**config.mk**
```make
export PLATFORM = asap7
export DESIGN_NAME = spipoti_multi
export DESIGN_NICKNAME = d
export VERILOG_FILES = /design/src/rtl/spipoti_pkg.sv /design/src/rtl/spipoti_tick.sv /design/src/rtl/spipoti_multi.sv
export SDC_FILE = /design/constraint.sdc
export NUM_CORES = 1
export LEC_CHECK = 0
export ABC_AREA = 1
export BUFFER_PORTS_ARGS = -buffer_cell BUFx2_ASAP7_75t_R
export CAP_MARGIN = 20
export CORE_ASPECT_RATIO = 2
export CORE_MARGIN = 1
export CORE_UTILIZATION = 48
export CORNER = WC
export CTS_BUF_LIST = BUFx2_ASAP7_75t_R
export DETAILED_ROUTE_END_ITERATION = 12
export MAX_ROUTING_LAYER = M5
export PLACE_DENSITY = 0.7
export SETUP_SLACK_MARGIN = 15.0
export SLEW_MARGIN = 0
export SYNTH_ARGS = -nofsm -noshare
export SYNTH_HDL_FRONTEND = slang
export SYNTH_SLANG_ARGS = --single-unit
```
**constraint.sdc**
```tcl
# times in ps, capacitances in fF
create_clock -name clk -period 440 [get_ports clk]
set_input_delay 44 -clock clk [delete_from_list [all_inputs] [get_ports clk]]
set_output_delay 44 -clock clk [all_outputs]
set_load 10 [all_outputs]
```
**src/rtl/spipoti_pkg.sv**
```systemverilog
// Shared types and helpers for the multi-channel SPI digital-potentiometer driver.
package spipoti_pkg;

    typedef enum logic [2:0] {
        ST_IDLE,
        ST_SHIFT,
        ST_HOLD,
        ST_END,
        ST_GAP
    } state_t;

    localparam int MAX_CHANNELS = 16;

    // Number of bits in one {command, value} frame.
    function automatic int frame_bits(input int cmd_w, input int val_w);
        return cmd_w + val_w;
    endfunction

    // First pending channel strictly after 'last', wrapping over n channels.
    // Returns 'last' itself if it is the only pending one; caller only uses
    // the result when at least one channel is pending.
    function automatic logic [3:0] rr_next(input logic [15:0] pend,
                                           input logic [3:0]  last,
                                           input int          n);
        logic [3:0] pick;
        logic       found;
        int         idx;
        pick  = last;
        found = 1'b0;
        for (int i = 1; i <= MAX_CHANNELS; i++) begin
            idx = (int'(last) + i) % n;
            if (!found && (i <= n) && pend[idx[3:0]]) begin
                pick  = idx[3:0];
                found = 1'b1;
            end
        end
        return pick;
    endfunction

endpackage

```
**src/rtl/spipoti_tick.sv**
```systemverilog
// Free-running clock-enable generator: one-clk tick every DIVIDER clks.
module spipoti_tick #(
    parameter int DIVIDER = 100000
) (
    input  logic clk,
    input  logic rst,
    output logic tick
);
    localparam int CW = (DIVIDER > 1) ? $clog2(DIVIDER) : 1;

    logic [CW-1:0] cnt_q;
    logic [CW-1:0] cnt_d;

    // Count down to zero, then reload; tick is the zero cycle.
    always_comb begin
        if (cnt_q == '0) begin
            cnt_d = CW'(DIVIDER - 1);
        end else begin
            cnt_d = cnt_q - 1'b1;
        end
    end

    // Counter register, cleared so the first cycle after reset is a tick.
    always_ff @(posedge clk) begin
        if (rst) begin
            cnt_q <= '0;
        end else begin
            cnt_q <= cnt_d;
        end
    end

    assign tick = (cnt_q == '0);

endmodule

```
**src/rtl/spipoti_multi.sv**
```systemverilog
// Multi-channel SPI pot driver: sends {CMD_BASE+ch, value} frames for channels
// whose value differs from the last sent one, or that were marked by refresh.
module spipoti_multi
    import spipoti_pkg::*;
#(
    parameter int                   CHANNELS    = 2,
    parameter int                   VALUE_WIDTH = 8,
    parameter int                   CMD_WIDTH   = 8,
    parameter logic [CMD_WIDTH-1:0] CMD_BASE    = '0,
    parameter int                   DIVIDER     = 100000,
    parameter bit                   CPOL        = 1'b0,
    parameter int                   GAP_TICKS   = 2
) (
    input  logic                            clk,
    input  logic                            rst,
    input  logic [CHANNELS*VALUE_WIDTH-1:0] value,
    input  logic                            refresh,
    output logic                            mosi,
    output logic                            sclk,
    output logic                            sel,
    output logic                            busy,
    output logic                            frame_done
);
    localparam int FRAME = frame_bits(CMD_WIDTH, VALUE_WIDTH);
    localparam int BIT_W = $clog2(FRAME);
    localparam int CH_W  = (CHANNELS > 1) ? $clog2(CHANNELS) : 1;
    localparam int GAP_W = $clog2(GAP_TICKS + 1) + 1;

    logic tick;

    state_t                 state_q, state_d;
    logic                   phase_q, phase_d;
    logic [BIT_W-1:0]       bit_q, bit_d;
    logic [FRAME-1:0]       shift_q, shift_d;
    logic [CH_W-1:0]        cur_q, cur_d;
    logic [CH_W-1:0]        last_q, last_d;
    logic [GAP_W-1:0]       gap_q, gap_d;
    logic                   mosi_q, mosi_d;
    logic                   sclk_q, sclk_d;
    logic                   sel_q, sel_d;
    logic                   busy_q, busy_d;
    logic                   frame_done_q, frame_done_d;
    logic [CHANNELS-1:0]    force_q, force_d;
    logic [VALUE_WIDTH-1:0] shadow_q [CHANNELS];
    logic [VALUE_WIDTH-1:0] shadow_d [CHANNELS];
    logic [VALUE_WIDTH-1:0] val_arr  [CHANNELS];
    logic [CHANNELS-1:0]    pending;
    logic [CH_W-1:0]        pick;

    spipoti_tick #(
        .DIVIDER (DIVIDER)
    ) u_tick (
        .clk  (clk),
        .rst  (rst),
        .tick (tick)
    );

    // Split the value bus per channel and flag channels that need a write.
    always_comb begin
        pending = '0;
        for (int c = 0; c < CHANNELS; c++) begin
            val_arr[c] = value[c*VALUE_WIDTH +: VALUE_WIDTH];
            pending[c] = (val_arr[c] != shadow_q[c]) | force_q[c];
        end
        pick = CH_W'(rr_next(16'(pending), 4'(last_q), CHANNELS));
    end

    // Frame sequencer: every state change and pin update waits for a tick.
    always_comb begin
        state_d      = state_q;
        phase_d      = phase_q;
        bit_d        = bit_q;
        shift_d      = shift_q;
        cur_d        = cur_q;
        last_d       = last_q;
        gap_d        = gap_q;
        mosi_d       = mosi_q;
        sclk_d       = sclk_q;
        sel_d        = sel_q;
        busy_d       = busy_q;
        frame_done_d = 1'b0;
        force_d      = force_q;
        for (int c = 0; c < CHANNELS; c++) begin
            shadow_d[c] = shadow_q[c];
        end

        if (tick) begin
            case (state_q)
                ST_IDLE: begin
                    if (|pending) begin
                        cur_d   = pick;
                        last_d  = pick;
                        shift_d = {CMD_BASE + CMD_WIDTH'(pick), val_arr[pick]};
                        sel_d   = 1'b0;
                        busy_d  = 1'b1;
                        bit_d   = BIT_W'(FRAME - 1);
                        phase_d = 1'b0;
                        state_d = ST_SHIFT;
                    end
                end
                ST_SHIFT: begin
                    if (!phase_q) begin
                        sclk_d  = 1'b0;
                        mosi_d  = shift_q[bit_q];
                        phase_d = 1'b1;
                    end else begin
                        sclk_d  = 1'b1;
                        phase_d = 1'b0;
                        if (bit_q == '0) begin
                            state_d = ST_HOLD;
                        end else begin
                            bit_d = bit_q - 1'b1;
                        end
                    end
                end
                ST_HOLD: begin
                    sclk_d  = CPOL;
                    mosi_d  = 1'b0;
                    state_d = ST_END;
                end
                ST_END: begin
                    sel_d           = 1'b1;
                    shadow_d[cur_q] = shift_q[VALUE_WIDTH-1:0];
                    force_d[cur_q]  = 1'b0;
                    frame_done_d    = 1'b1;
                    if (GAP_TICKS == 0) begin
                        busy_d  = 1'b0;
                        state_d = ST_IDLE;
                    end else begin
                        gap_d   = GAP_W'(GAP_TICKS);
                        state_d = ST_GAP;
                    end
                end
                ST_GAP: begin
                    gap_d = gap_q - 1'b1;
                    if (gap_q == GAP_W'(1)) begin
                        busy_d  = 1'b0;
                        state_d = ST_IDLE;
                    end
                end
                default: begin
                    state_d = ST_IDLE;
                end
            endcase
        end

        // A refresh request overrides the per-channel clear done at frame end.
        if (refresh) begin
            force_d = '1;
        end
    end

    // State and pin registers; reset aborts any frame in progress at once.
    always_ff @(posedge clk) begin
        if (rst) begin
            state_q      <= ST_IDLE;
            phase_q      <= 1'b0;
            bit_q        <= '0;
            shift_q      <= '0;
            cur_q        <= '0;
            last_q       <= CH_W'(CHANNELS - 1);
            gap_q        <= '0;
            mosi_q       <= 1'b0;
            sclk_q       <= CPOL;
            sel_q        <= 1'b1;
            busy_q       <= 1'b0;
            frame_done_q <= 1'b0;
            force_q      <= '1;
            for (int c = 0; c < CHANNELS; c++) begin
                shadow_q[c] <= '0;
            end
        end else begin
            state_q      <= state_d;
            phase_q      <= phase_d;
            bit_q        <= bit_d;
            shift_q      <= shift_d;
            cur_q        <= cur_d;
            last_q       <= last_d;
            gap_q        <= gap_d;
            mosi_q       <= mosi_d;
            sclk_q       <= sclk_d;
            sel_q        <= sel_d;
            busy_q       <= busy_d;
            frame_done_q <= frame_done_d;
            force_q      <= force_d;
            for (int c = 0; c < CHANNELS; c++) begin
                shadow_q[c] <= shadow_d[c];
            end
        end
    end

    assign mosi       = mosi_q;
    assign sclk       = sclk_q;
    assign sel        = sel_q;
    assign busy       = busy_q;
    assign frame_done = frame_done_q;

endmodule
```
# --- Word-level counts from Yosys, hierarchy flattened ---
# Memories as Yosys holds them, arrays and structs flattened.
# Index checks and enable logic that the tools add are counted.
classes:
  add_sub_neg: 5
  order_cmp: 8
  eq_ne: 13
  mux: 47
  n_bitwise: 11
  n_reduce_logical: 26
ops:
  columns: ["operator", "n"]
  rows:
  - ["two-way mux 8 bit", 6]
  - ["two-way mux 16 bit", 2]
  - ["logical NOT 17 bit", 1]
  - ["two-way mux 1 bit", 17]
  - ["two-way mux 17 bit", 1]
  - ["subtractor 17 x 1 -> 17 bit, second input constant", 1]
  - ["bitwise mux 16 bit", 1]
  - ["!= test 8 bit", 2]
  - ["less-than comparator 4 x 5 -> 1 bit, second input constant", 3]
  - ["one-hot mux 3 bit (5 select lines)", 1]
  - ["two-way mux 3 bit", 4]
  - ["two-way mux 4 bit", 3]
  - ["!= test 2 bit, second input constant", 6]
  - ["AND reduction 3 bit", 4]
  - ["one-hot mux 1 bit (2 select lines)", 5]
  - ["AND reduction 5 bit", 2]
  - ["nonzero test 2 bit", 5]
  - ["demux 8 bit (select 1 bit)", 1]
  - ["one-hot mux 4 bit (2 select lines)", 1]
  - ["OR reduction 2 bit", 4]
  - ["== test 3 x 1 -> 1 bit, second input constant", 2]
  - ["== test 3 x 2 -> 1 bit, second input constant", 2]
  - ["one-hot mux 3 bit (2 select lines)", 1]
  - ["AND reduction 2 bit", 3]
  - ["22 further kinds", 32]
totals:
  register_bits: 46
  mem_bits_rw: 16
  input_bits: 19
  out_inout_bits: 5
  word_cells: 126
  memories: 1
mem_list:
  columns: ["name", "words", "word_bits", "rd", "rd_ports_with_merged_regs", "write_ports", "line", "source"]
  rows:
  - ["shadow_q", 2, 8, 2, 0, 2, "spipoti_multi.sv:44", "logic [VALUE_WIDTH-1:0] shadow_q [CHANNELS];"]

# --- Logic depth before layout (Yosys ltp) ---
# Gate-level depths: netlist (run 1).
# An unclocked memory read counts as a cell.
logic_depth:
  word_depth: 13
  mapped_depth: 11
  mapped_depth_nobuf: 10

# --- Modules after synthesis ---
# Synthesis (run 1) repeated with hierarchy kept, for this count alone.
unflattened:
  hier_cells: 408
  area_unflattened_um2: 51.919
by_module_without_submodules:
  columns: ["mod", "instances", "cells_each", "area_each_um2", "seq_area_each_um2"]
  rows:
  - ["spipoti_multi", 1, 305, 38.812, 12.830]
  - ["spipoti_tick", 1, 103, 13.107, 4.957]

# --- Worst setup path before layout (run 1) ---
# No wires, ideal clock.
synth_timing:
  path_type: "register -> register"
  from: "register u_tick.cnt_q[0]"
  to: "memory shadow_q[0][7]"
  setup_time_ps: 30.0
  arrival_ps: 455.6
  required_time_ps: 410.0
  slack_ps: -45.5
  path_stages_with_launch: 12
  path_buffers: 1
  synth_period_minus_slack_ps: 485.5
  cell_sequence: "DFFHQNx1 > NAND2x2 > NOR2x2 > NAND2x2 > NOR2x2 > AND2x4 > NAND2x2 > NOR2x2 > NAND2x2 > BUFx12f > OAI21x1 > AOI21x1"
synth_lines:
  columns: ["item", "line", "source"]
  rows:
  - ["from (decl)", "spipoti_tick.sv:11", "logic [CW-1:0] cnt_q;"]
  - ["from (signal assigned)", "spipoti_tick.sv:28", "cnt_q <= cnt_d;"]
  - ["to (decl)", "spipoti_multi.sv:44", null]

==> results by stage, run 1 <==
Route:
- Before antenna repair, the detailed router went through 2 iterations.
- The total routed wirelength is 1158 um.
- In the routed layout, each cell is associated on average with a via count of 5.862.
- The post-route DRC violation count is 0.
- After detailed routing, the average wire length per cell comes to 1.669 um.
- The vias after detailed routing is 4,068.
- The first routing iteration left 55 violations.
- The count of nets left with antenna violations after detail routing is 0.

Synthesis:
- The count of unique library cells instantiated by Yosys is 28.
- The most used flip-flop cell after synthesis is DFFHQNx1.
- The sequential-to-total area share from yosys stat is 0.2945.
- DFFHQNx1 takes more of the synthesized area than any other cell.
- The complex-gate fraction of the synthesized area is 0.2549.
- After synthesis, the largest family of logic cells by area is simple AND/OR/NAND/NOR gates.
- For this run, the number of Yosys warnings is 1.
- Yosys attributes the largest share of cell area to DFFHQNx1 (29%), AOI21x1 (11%), NOR2x1 (9.4%).
- The synthesized netlist occupies a cell area of 60.41 sq um.
- Of the total synthesized cell area, the portion taken by XOR and XNOR cells is 0.09293.
- The top cell type's share of synthesized area is 0.2945.
- The register bit count reported by yosys is 61.
- Synthesis handed over a netlist of 486 instances.
- The most common cell in the synthesized netlist is NOR2x1.
- The mean post-synth cell area is 0.1243 sq um.
- The number of nets in the synthesized netlist is 505.
- The simple-gate portion of the synthesized area is 0.2841.
- The adder and majority gate portion of the synthesized area is 0.
- By count the netlist is led by NOR2x1 (65), DFFHQNx1 (61), INVx1 (58).
- The share of flip-flops with an asynchronous set or reset after synthesis is 0.

Finish:
- The layout overhead on the synthesized area is 17.28%.
- The repair_antennas step left the layout with diodes totalling 0.
- The fraction of layout instances using a drive strength above 1 is 0.3547.
- For this run, the share of the core covered by cells in the final layout is 0.5738.
- After routing the design area is 70.84 sq um.
- Once layout is complete, the cells apart from fillers number 694.
- After the last flow step, the layout net total stands at 592.

STA:
- The post-route minimum period is 441.2 ps.
- The share of the clock period used by the worst path is 1.003.
- The slew of the pin with the lowest slew margin is 173.5 ps.
- The final hold violation count is 0.
- After routing, the total negative slack on setup checks comes to -1.654 ps.
- The relative max-transition margin is 0.4579.
- The clock skew is 11.22 ps.
- In the post-route analysis, the smallest setup slack over all paths is -1.207 ps.
- The max-slew violation count is 0.
- Setup violations remaining at the end of the flow were counted as 3.
- The highest clock rate is 2.267 GHz.
- Setup repair after global routing could not meet its margin everywhere.

Critical path:
- STA classifies the critical path endpoint as a flip-flop.
- The highest fanout seen on the critical path is 6.
- In this run the critical register-to-register path is launched from u_tick.cnt_q[6]$_SDFF_PP0_.
- The worst setup path is of the reg2reg kind.
- Data arrives at the worst endpoint at 518 ps.
- Data on the critical path is required at its endpoint by 517 ps.
- The nature of the critical path startpoint is a flip-flop.
- The critical path starts at u_tick.cnt_q[6]$_SDFF_PP0_.

Pwr:
- The power density over the cells is 6368 mW/mm^2.
- The combinational cell fraction of total power is 0.440.
- The sequential fraction of design power is 0.389.
- The reported leakage power is 863.7 nW.
- For this design the total switching power over the nets is 0.0001852 W.
- Of the total power, the share spent switching nets is 0.4106.
- The total power consumption of the routed design is 0.0004511 W.
- The clock network fraction of total power is 0.171.
- The worst-case IR drop observed on VDD is 0.001626 V.
- Internal power comes to 0.0002650 W.

GRT:
- Summed over all layers, the global routing overflow is 0.
- The first global-routing pass estimated 1922 um of wire.
- The via count of the first global-routing pass is 4,228.
- Across every metal layer, demand over resource in global routing totals 0.1118.
- Entering global routing, the biggest net connects 41 pins.

CTS:
- The H-tree was split into 3 levels.
- The clock transition at the register clock pins on the worst setup and hold paths after CTS is 60 ps.
- Clock latency on the worst-skew pair, taken at its later pin, is 102 ps.
- The maximum number of buffers from clock root to sink is 2.
- The cell chosen for the clock root is BUFx2.
- The TritonCTS clock tree is built.
- The TritonCTS buffer count is 9.
- The clock sink total is 61.

Floorplan:
- 24 I/O pins were placed.
- The overall die height is 17.86 um.
- The initial utilization of the core area, before any placement, comes to 0.4893.
- The floorplan die area is 177.4 sq um.
- The number of core rows is 58.
- The core area is 123.5 sq um.
- The die is 9.932 um wide.

Run status:
- The checks that failed: negative setup slack.
- The flow ran to the end, but the final reports show violations.

Hold path:
- The critical hold path startpoint is value[15].
- The worst hold path class is in2reg.

Placement:
- Summing all placed instances gives a cell area of 66.89 sq um.
- The placer congestion estimate is 0.6704.
- Including well taps, the total number of placed cells is 648.
- The wire-length estimate of the detail-placed layout is 935.9 um.
- The quantity of I/O buffers inserted on ports is 23.

Job:
- The tool flagged a number of max-cap violations equal to 0.
-- per-layer routing --
metal | track usage | part of all wire | wire length, um | vias up
M4 | 0.01859 | 0.030 | 35 | 30
M5 | 0.02743 | 0.029 | 34 | 0
M1 | - | - | - | 1736
M7 | - | 0 | 0 | -
M2 | 0.1383 | 0.31 | 360 | 2214
M3 | 0.2213 | 0.63 | 727 | 88
M6 | - | 0 | 0 | 0
-- worst max-delay path: stages, from the launching register on --
cell      delay, ps
DFFHQNx1         97
NAND2x1          35
NOR2x1           27
NAND2x1          29
NOR2x2           24
AND2x4           34
NAND2x2          19
NOR2x2           37
NAND2x2          52
OAI21x1          31
AOI21x1          26
-- state kept, by name, summed over array words and instances (netlist names), 2 cells and up --
register,count
u_tick.cnt_q,17
gap_q,3
bit_q,4
force_q,2
state_q,3
shadow_q,16
shift_q,8
-- worst paths after layout --
check	slack [ps]	endpoint	cells past startpoint
max	-1	shadow_q[0][9]$_SDFFE_PP0P_	10
min	3	shift_q[7]$_SDFFE_PP0P_	5
min reg2reg	76	sel$_SDFFE_PP1P_	1
max reg2reg	-1	shadow_q[0][9]$_SDFFE_PP0P_	10
-- what timing repair did --
item / 4_1_cts / 5_1_grt
pin swaps: 13 / 8
endpoints found under the setup margin: 36 / 38
hold endpoints to repair: 8 / 1
hold buffers: 8 / 1
setup buffers: 17 / 3
cloned: 1 / 0
gates resized for setup: 12 / 2
-- layout make-up --
type,instances,area [sq um]
Fill cell,683,52.62
Clock buffer,9,0.6561
Multi-Input combinational cell,349,38.46
Timing Repair Buffer,92,7.217
Clock inverter,7,0.6124
Inverter,60,2.726
Sequential cell,61,17.79
Tap cell,116,3.383
-- cell families (layout without fill, tap and decap cells) --
kind of cell    Yosys count  in the layout
buf+inv                  77            168
simple gates            175            176
compound gates          138            138
xor+xnor                 35             35
flops                    61             61
-- through the flow --
stage | hold slack (ps) | setup slack, ps
2_1_floorplan | 58.33 | -42.29
3_3_place_gp | 77.07 | 10.53
3_5_place_dp | 78.35 | 6.225
4_1_cts | 2.109 | 3.589
5_1_grt | 0.8155 | -17.13
6_report | 3.421 | -1.207
-- placed cells by master (no fill, tap or decap), types with 3 or more instances in the layout --
master    count
AOI22x1       4
AND2x2       13
OR3x1         4
INVx1        55
AND3x1       11
OA21x2       24
NAND2x1      46
XNOR2x2      16
NOR2x1       65
BUFx6f        5
BUFx3         7
NOR2x2        4
INVx4         5
XOR2x2       19
AOI21x1      55
OAI21x1      39
NAND2x2       9
DFFHQNx1     61
OR2x2         3
BUFx2        88
INVx2         4
AO21x1       16
NAND3x1      14
-- power by group through the flow --
stage | clock (W) | combinational [W] | sequential [W]
floorplan | 0 | 0.000159 | 0.000181
global placement | 0 | 0.000188 | 0.000181
detailed placement | 0 | 0.000190 | 0.000182
CTS | 0.0000776 | 0.000197 | 0.000175
global route | 0.0000817 | 0.000208 | 0.000177
finish | 0.0000773 | 0.000199 | 0.000175
Power figures use the tool's default switching activity.
==> run 2: changes to the inputs <==
Settings changed: CORE_ASPECT_RATIO 2 to 1.75.
==> run 2 against run 1 <==
  * The flow now finishes without violations
  * Sequential cell count did not move
  * Clock skew shrank 0.57 ps
  * Worst hold slack gained 4.2 ps
  * First-iteration DRC count fell by 11%
  * Utilization up 0.60 points
  * Count of clock-buffer cells in the layout unchanged
  * Largest cell class unchanged
  * Highest routed layer unchanged
==> results by stage, run 2 (same netlist as run 1, synthesis figures left out) <==
STA:
- Of the available clock period, the critical path in the final layout requires 0.9832.
- The clock period could shrink to 432.6 ps.
- Measured against its own limit, the worst slew margin works out to 0.5022.
- The sum of negative setup slack is 0 ps.
- The slew of the pin with the lowest slew margin is 159.3 ps.
- The clock arrives with 10.65 ps of skew.
- The final hold violation count is 0.
- Setup repair after global routing could not meet its margin everywhere.
- The max-slew violation count is 0.
- The final setup violation count is 0.
- The highest clock rate is 2.312 GHz.

Critical path:
- Along the worst path, the maximum fanout reaches 5.
- The largest stage delay on the critical path is 98 ps.
- The worst-path cell with the longest stage delay is DFFHQNx1.
- For the worst setup path, the data required time is 516 ps.
- The signal arrival time at the worst endpoint is 509 ps.
- STA classifies the critical path startpoint as a flip-flop.
- The path type of the worst setup path is reg2reg.
- The category of the worst setup path capture point is a flip-flop.
- The signal on the critical path passes through NAND2x1, NOR2x1, NAND2x1, NOR2x2, AND2x4, NAND2x2, NOR2x2, NAND2x2, OAI21x1, AOI21x1.

CTS:
- The TritonCTS clock tree is built.
- The clock sink total is 61.
- The clock reaches the later pin of the worst-skew pair after 100 ps.
- The number of H-tree branching levels is 3.
- The cell chosen for the clock root is BUFx2.
- In this run the deepest clock path goes through 2 buffers.
- Counting the buffers created by CTS gives 9.
- Clock-pin slew was measured on the worst setup and hold paths at 63 ps.

Route:
- The post-route DRC violation count is 0.
- The pre-antenna-repair detailed-routing pass consisted of 3 iterations.
- Summed over all nets, wire length on M3 after detailed routing comes to 685 um.
- Summed over all nets, wire length on M4 after detailed routing comes to 33 um.
- For this block, the initial DRC count from the detailed router was 49.
- After detailed routing, the average wire length per cell comes to 1.622 um.
- In this run the remaining antenna-violating nets after routing total 0.
- In the final routing, the length of wire on M2 measures 367 um.
- The average via count per standard cell is 5.860.
- The vias after detailed routing is 4,014.
- The total routed wirelength is 1111 um.

Placement:
- Routability-driven placement finished with a final weighted congestion of 0.6257.
- After legalization and detailed placement, the total HPWL measured 903.8 um.
- The instance area at placement is 66.85 sq um.
- The quantity of I/O buffers inserted on ports is 23.
- Once placement completed, the tool counted placed cells totaling 641.

Pwr:
- The cell-internal power is 0.0002648 W.
- The reported leakage power is 861.8 nW.
- The clock network fraction of total power is 0.182.
- The combinational cell fraction of total power is 0.429.
- Of the total power, the share spent switching nets is 0.4141.
- Of the total power, registers draw 0.389.
- The total power consumption of the routed design is 0.0004534 W.
- In this run the power spent charging and discharging nets is 0.0001878 W.
- The power density over the cells is 6367 mW/mm^2.
- The maximum resistive drop on vdd is 0.001731 V.

Hold path:
- The worst hold path class is in2reg.

Floorplan:
- The number of top-level design ports is 24.
- The floorplan step defined a die boundary enclosing 176.5 sq um.
- The core area is 122.8 sq um.
- The initial utilization of the core area, before any placement, comes to 0.4918.
- The overall die height is 16.84 um.
- The floorplan has 54 rows.
- The die is 10.48 um wide.

Finish:
- The largest registers in the layout are u_tick.cnt_q x17, shadow_q x16, shift_q x8.
- The post-route standard cell area excluding fillers is 71.21 sq um.
- The net total in the final layout is 591.
- The utilization of the core after routing is 0.5798.
- Relative to the synthesized area, the layout overhead comes to 17.89%.
- The commonest non-fill, non-tap cell in the layout is BUFx2.
- The library cells used most frequently in the layout, excluding fill and tap cells, are BUFx2 (87), NOR2x1 (63), DFFHQNx1 (61).
- The diode insertion count for antenna repair is 0.
- The register with the most flip-flops in the layout has 17 of them.
- The filler-free cell count of the finished design is 685.
- The register name with the most flops is u_tick.cnt_q.
- The filler cells instantiated in the layout total 666.
- In the final layout, the share of cells above drive strength 1 is 0.3570.

GRT:
- Entering global routing, the biggest net connects 23 pins.
- The overall overflow remaining after global route is 0.
- The first global-routing pass estimated 1850 um of wire.
- In the global route stage, overall resource usage came out at 0.1062.
- The via count of the first global-routing pass is 4,088.

Run status:
- The flow ran to the end, and the final reports show no timing, DRC or antenna violations.

Job:
- The tool flagged a number of max-cap violations equal to 0.
[run 2: cell count changes in the layout (fill, tap and decap cells not counted), moves of 2 or more]
cell,delta
BUFx4f,+3
INVx4,-3
BUFx3,-3
NOR2x2,+2
CKINVDCx5p33,+2
INVx5,+3
NOR2x1,-2
[run 2: timing repair]
| action | 4_1_cts | 5_1_grt |
|---|---|---|
| endpoints found under the setup margin | 36 | 40 |
| hold endpoints to repair | 9 | 2 |
| hold buffers | 10 | 3 |
| gates resized for setup | 11 | 7 |
| gates cloned | 0 | 3 |
| setup buffers | 5 | 7 |
| pin swaps | 1 | 17 |
[run 2: stage by stage]
stage	setup WS (ps)	hold WS, ps
finish	7.401	7.586
global route	-8.621	0.04706
CTS	3.371	0.4737
detailed placement	1.860	77.20
global placement	7.719	77.06
floorplan	-42.29	58.33
[run 2: path summary, 6_finish.rpt]
path                                            startpoint                      endpoint  slack, ps  cells past startpoint
worst min-delay path                              value[2]       shift_q[2]$_SDFFE_PP0P_          8                      4
worst max-delay path            u_tick.cnt_q[6]$_SDFF_PP0_  shadow_q[0][10]$_SDFFE_PP0P_          7                     10
worst min register to register            sel$_SDFFE_PP1P_              sel$_SDFFE_PP1P_         75                      1
worst max register to register  u_tick.cnt_q[6]$_SDFF_PP0_  shadow_q[0][10]$_SDFFE_PP0P_          7                     10
[run 2: critical path, delay by kind of cell (launching register included)]
kind	cells	cell delay [ps]
flops	1	98
compound gates	2	51
simple gates	8	258
[run 2: power by group through the flow]
stage / clock network, W / logic [W] / registers (W)
final: 0.0000825 / 0.000195 / 0.000176
after global routing: 0.0000882 / 0.000205 / 0.000178
after CTS: 0.0000833 / 0.000193 / 0.000176
after detailed placement: 0 / 0.000190 / 0.000182
after global placement: 0 / 0.000188 / 0.000182
after floorplan: 0 / 0.000159 / 0.000181
[run 2: routing by layer]
| layer | share of wire | vias up | GRT usage |
|---|---|---|---|
| M6 | 0 | 0 | - |
| M1 | - | 1735 | - |
| M3 | 0.62 | 84 | 0.2057 |
| M7 | 0 | - | - |
| M2 | 0.33 | 2169 | 0.1427 |
| M5 | 0.023 | 0 | 0.02278 |
| M4 | 0.030 | 26 | 0.01602 |
[run 2: area by class of cell]
type	instances	area (sq um)	share of cell area
clock inverters	7	1.108	0.01556
repair buffers	89	6.969	0.09787
flip-flops and latches	61	17.79	0.2498
clock buffers	9	0.6561	0.009214
repair inverters	1	0.07290	0.001024
multi-input cells	350	38.72	0.5438
inverters	60	2.741	0.03849
well taps	108	3.149	0.04423
==> run 3: changes to the inputs <==
Settings changed: PLACE_DENSITY 0.7 to 0.67.
Clock period 440 ps to 420 ps, I/O delays scaled along.
==> run 3 against run 2 <==
  * The run now ends with negative setup slack unresolved
  * Count of clock-buffer cells in the layout is 2 higher
  * Fmax increased by 1.2%
  * Register-to-register slack worse by 15 ps
  * Sequential power is 5% higher
  * Die area unchanged
  * Sequential share of layout area down 0.48 points
  * Worst hold slack worse by 0.97 ps
  * Power increased by 6.8%
  * Combinational power grew 16%
  * Clock skew down 2.1 ps
  * Largest cell class unchanged
  * Largest power group unchanged
==> results by stage, run 3 (same netlist as run 1, synthesis figures left out) <==
GRT:
- In the global route stage, M3 resource usage came out at 0.2160.
- The via count of the first global-routing pass came to 4,169.
- The overall track demand over capacity in global routing is 0.1095.
- The M4 track utilization from global routing is 0.01602.
- The first global-routing pass estimated 1884 um of wire.
- The maximum number of pins on one net before global-route repair is 26.
- The most heavily used metal layer in global routing is M3.
- The overall overflow remaining after global route is 0.
- The global routing usage on M2 is 0.1418.

Finish:
- Fill cells in the final layout number 705.
- The area used by multi-input combinational logic is 39.45 sq um.
- Measured on the finished design, the core utilization comes to 0.5910.
- The largest registers in the layout are u_tick.cnt_q x17, shadow_q x16, shift_q x8.
- In the layout the commonest cells are BUFx2 (100), NOR2x1 (64), DFFHQNx1 (61).
- The register name with the most flops is u_tick.cnt_q.
- Leaving out fill and tap cells, the most frequent cell in the layout is BUFx2.
- The layout overhead on the synthesized area is 20.18%.
- The diode insertion count for antenna repair is 0.
- The fraction of layout instances using a drive strength above 1 is 0.3879.
- The finished layout holds 701 standard cells, fillers aside.
- The post-route standard cell area excluding fillers is 72.59 sq um.
- The register with the most flip-flops in the layout has 17 of them.
- The sequential cells in the finished layout cover a total of 17.79 sq um.
- In the final design database the tool counted 607 nets.

Route:
- Wires add up to 1125 um.
- Using the TritonRoute via totals, the vias-per-cell ratio works out to 5.884.
- The count of nets left with antenna violations after detail routing is 0.
- The wire length per cell is 1.605 um.
- In the routed design, unresolved DRC markers number 0.
- The vias after detailed routing is 4,125.
- Before antenna repair, the detailed router went through 3 iterations.
- The first routing iteration left 47 violations.

Critical path:
- The signal on the critical path passes through NAND2x1, NOR2x1, NAND2x1, NOR2x2, AND2x4, NAND2x2, NOR2x2, NAND2x2, OAI21x1, AOI21x1.
- The path type of the worst setup path is reg2reg.
- STA classifies the critical path endpoint as a flip-flop.
- The worst setup path is launched from a flip-flop.
- The signal arrival time at the worst endpoint is 500 ps.
- The largest stage delay on the critical path is 94 ps.
- Measured in cells, the most critical reg-to-reg path has a length of 10.
- Of all nets on the critical path, the largest fanout is 6.
- The worst-path cell with the longest stage delay is DFFHQNx1.
- Data on the critical path is required at its endpoint by 492 ps.

Pwr:
- The maximum resistive drop on vdd is 0.001571 V.
- The switching power summed over all nets is 0.0001949 W.
- The clock network fraction of total power is 0.151.
- The reported leakage power is 895.6 nW.
- The total power consumption of the routed design is 0.0004844 W.
- The cell-internal power is 0.0002887 W.
- Power spread over the standard cell area amounts to 6673 mW/mm^2.
- Of the total power, the share spent switching nets is 0.4022.
- The sequential fraction of design power is 0.379.
- The share of total power dissipated in combinational logic is 0.469.

Floorplan:
- The number of top-level design ports is 24.
- The floorplan has 54 rows.
- The core area is 122.8 sq um.
- The overall die height is 16.84 um.
- The die is 10.48 um wide.
- The floorplan die area is 176.5 sq um.
- The initial core utilization is 0.4918.

STA:
- The smallest clock period supported by the final layout is computed as 427.5 ps.
- Across the routed clock network, the largest skew measured is 8.560 ps.
- Across all setup checks in the final design, the least slack found is -7.477 ps.
- In this run the tightest slew margin relative to its limit is 0.5961.
- Timing would allow up to 2.339 GHz.
- The max-slew violation count is 0.
- The final hold violation count came to 0.
- The share of the clock period used by the worst path is 1.018.
- Setup repair after global routing could not meet its margin everywhere.
- The slew of the pin with the lowest slew margin is 129.2 ps.
- Setup violations remaining at the end of the flow were counted as 17.

Job:
- Across the run, the number of max-cap violations was 0.

Placement:
- Input and output buffers added on the ports amount to 23.
- The minimum setup slack after placement is -15.38 ps.
- Detailed placement finished with a half-perimeter wire length of 921.1 um.
- Summing all placed instances gives a cell area of 68.26 sq um.
- The cell count after placement is 658.
- The placer congestion estimate is 0.6174.

Hold path:
- The number of instances on the worst hold path is 5.
- In this run the worst hold path is classified as in2reg.

CTS:
- The TritonCTS buffer count is 9.
- The clock latency at the later pin of the worst-skew pair is 96 ps.
- The clock sink total is 61.
- The clock passes through at most 2 buffers.
- The cell chosen for the clock root is BUFx2.
- The TritonCTS clock tree is built.
- The H-tree generated during clock tree synthesis spans 3 levels.
- The clock transition at the register clock pins on the worst setup and hold paths after CTS is 50 ps.

Run status:
- The final reports fail on negative setup slack.
- The run finished, with violations left.
run 3: cell types whose count changed in the layout (fill, tap and decap cells not counted), sizes merged:
cell     before  now
INV          66   65
BUF          98  117
CKINVDC       2    0
run 3: worst paths after layout:
kind	startpoint	endpoint	slack [ps]
max	u_tick.cnt_q[5]$_SDFF_PP0_	shadow_q[0][5]$_SDFFE_PP0P_	-7
min	value[12]	shift_q[4]$_SDFFE_PP0P_	7
max reg2reg	u_tick.cnt_q[5]$_SDFF_PP0_	shadow_q[0][5]$_SDFFE_PP0P_	-7
min reg2reg	sel$_SDFFE_PP1P_	sel$_SDFFE_PP1P_	76
run 3: final cells by class:
cell class                      instances  share of cell area
Tap cell                              108             0.04338
Multi-Input combinational cell        350              0.5435
Clock inverter                          5            0.004619
Inverter                               60             0.03816
Sequential cell                        61              0.2450
Clock buffer                           11             0.01105
Timing Repair Buffer                  106              0.1143
run 3: power groups by stage:
| stage | clock network [W] | registers (W) | logic, W |
|---|---|---|---|
| 5_1_grt | 0.0000790 | 0.000185 | 0.000238 |
| 6_report | 0.0000734 | 0.000184 | 0.000227 |
| 3_5_place_dp | 0 | 0.000190 | 0.000209 |
| 4_1_cts | 0.0000741 | 0.000183 | 0.000225 |
| 2_1_floorplan | 0 | 0.000189 | 0.000167 |
| 3_3_place_gp | 0 | 0.000189 | 0.000207 |
run 3: repair_timing:
| action | CTS | global route |
|---|---|---|
| pin swaps | 29 | 8 |
| hold buffers | 6 | 2 |
| setup endpoints to repair | 49 | 49 |
| resized for setup | 17 | 2 |
| endpoints found under the hold margin | 6 | 2 |
| gates cloned | 2 | 0 |
| setup buffers | 15 | 2 |
run 3: stage by stage:
step           setup TNS [ps]  hold slack, ps
6_report               -62.55           6.612
5_1_grt                -602.9          0.4019
2_1_floorplan           -1027           56.33
3_3_place_gp           -198.4           77.38
3_5_place_dp           -314.1           77.12
4_1_cts                -112.4           4.354
run 3: routing by layer:
| metal | part of all wire | wire length [um] |
|---|---|---|
| M2 | 0.32 | 361 |
| M3 | 0.63 | 706 |
| M4 | 0.028 | 31 |
| M5 | 0.023 | 26 |
| M6 | 0 | 0 |
| M7 | 0 | 0 |
run 3: critical path: cells and delay by family (launching register included):
| kind | cells | cell delay [ps] |
|---|---|---|
| and+or+nand+nor | 8 | 253 |
| DFF | 1 | 94 |
| AOI/OAI and AO/OA | 2 | 53 |
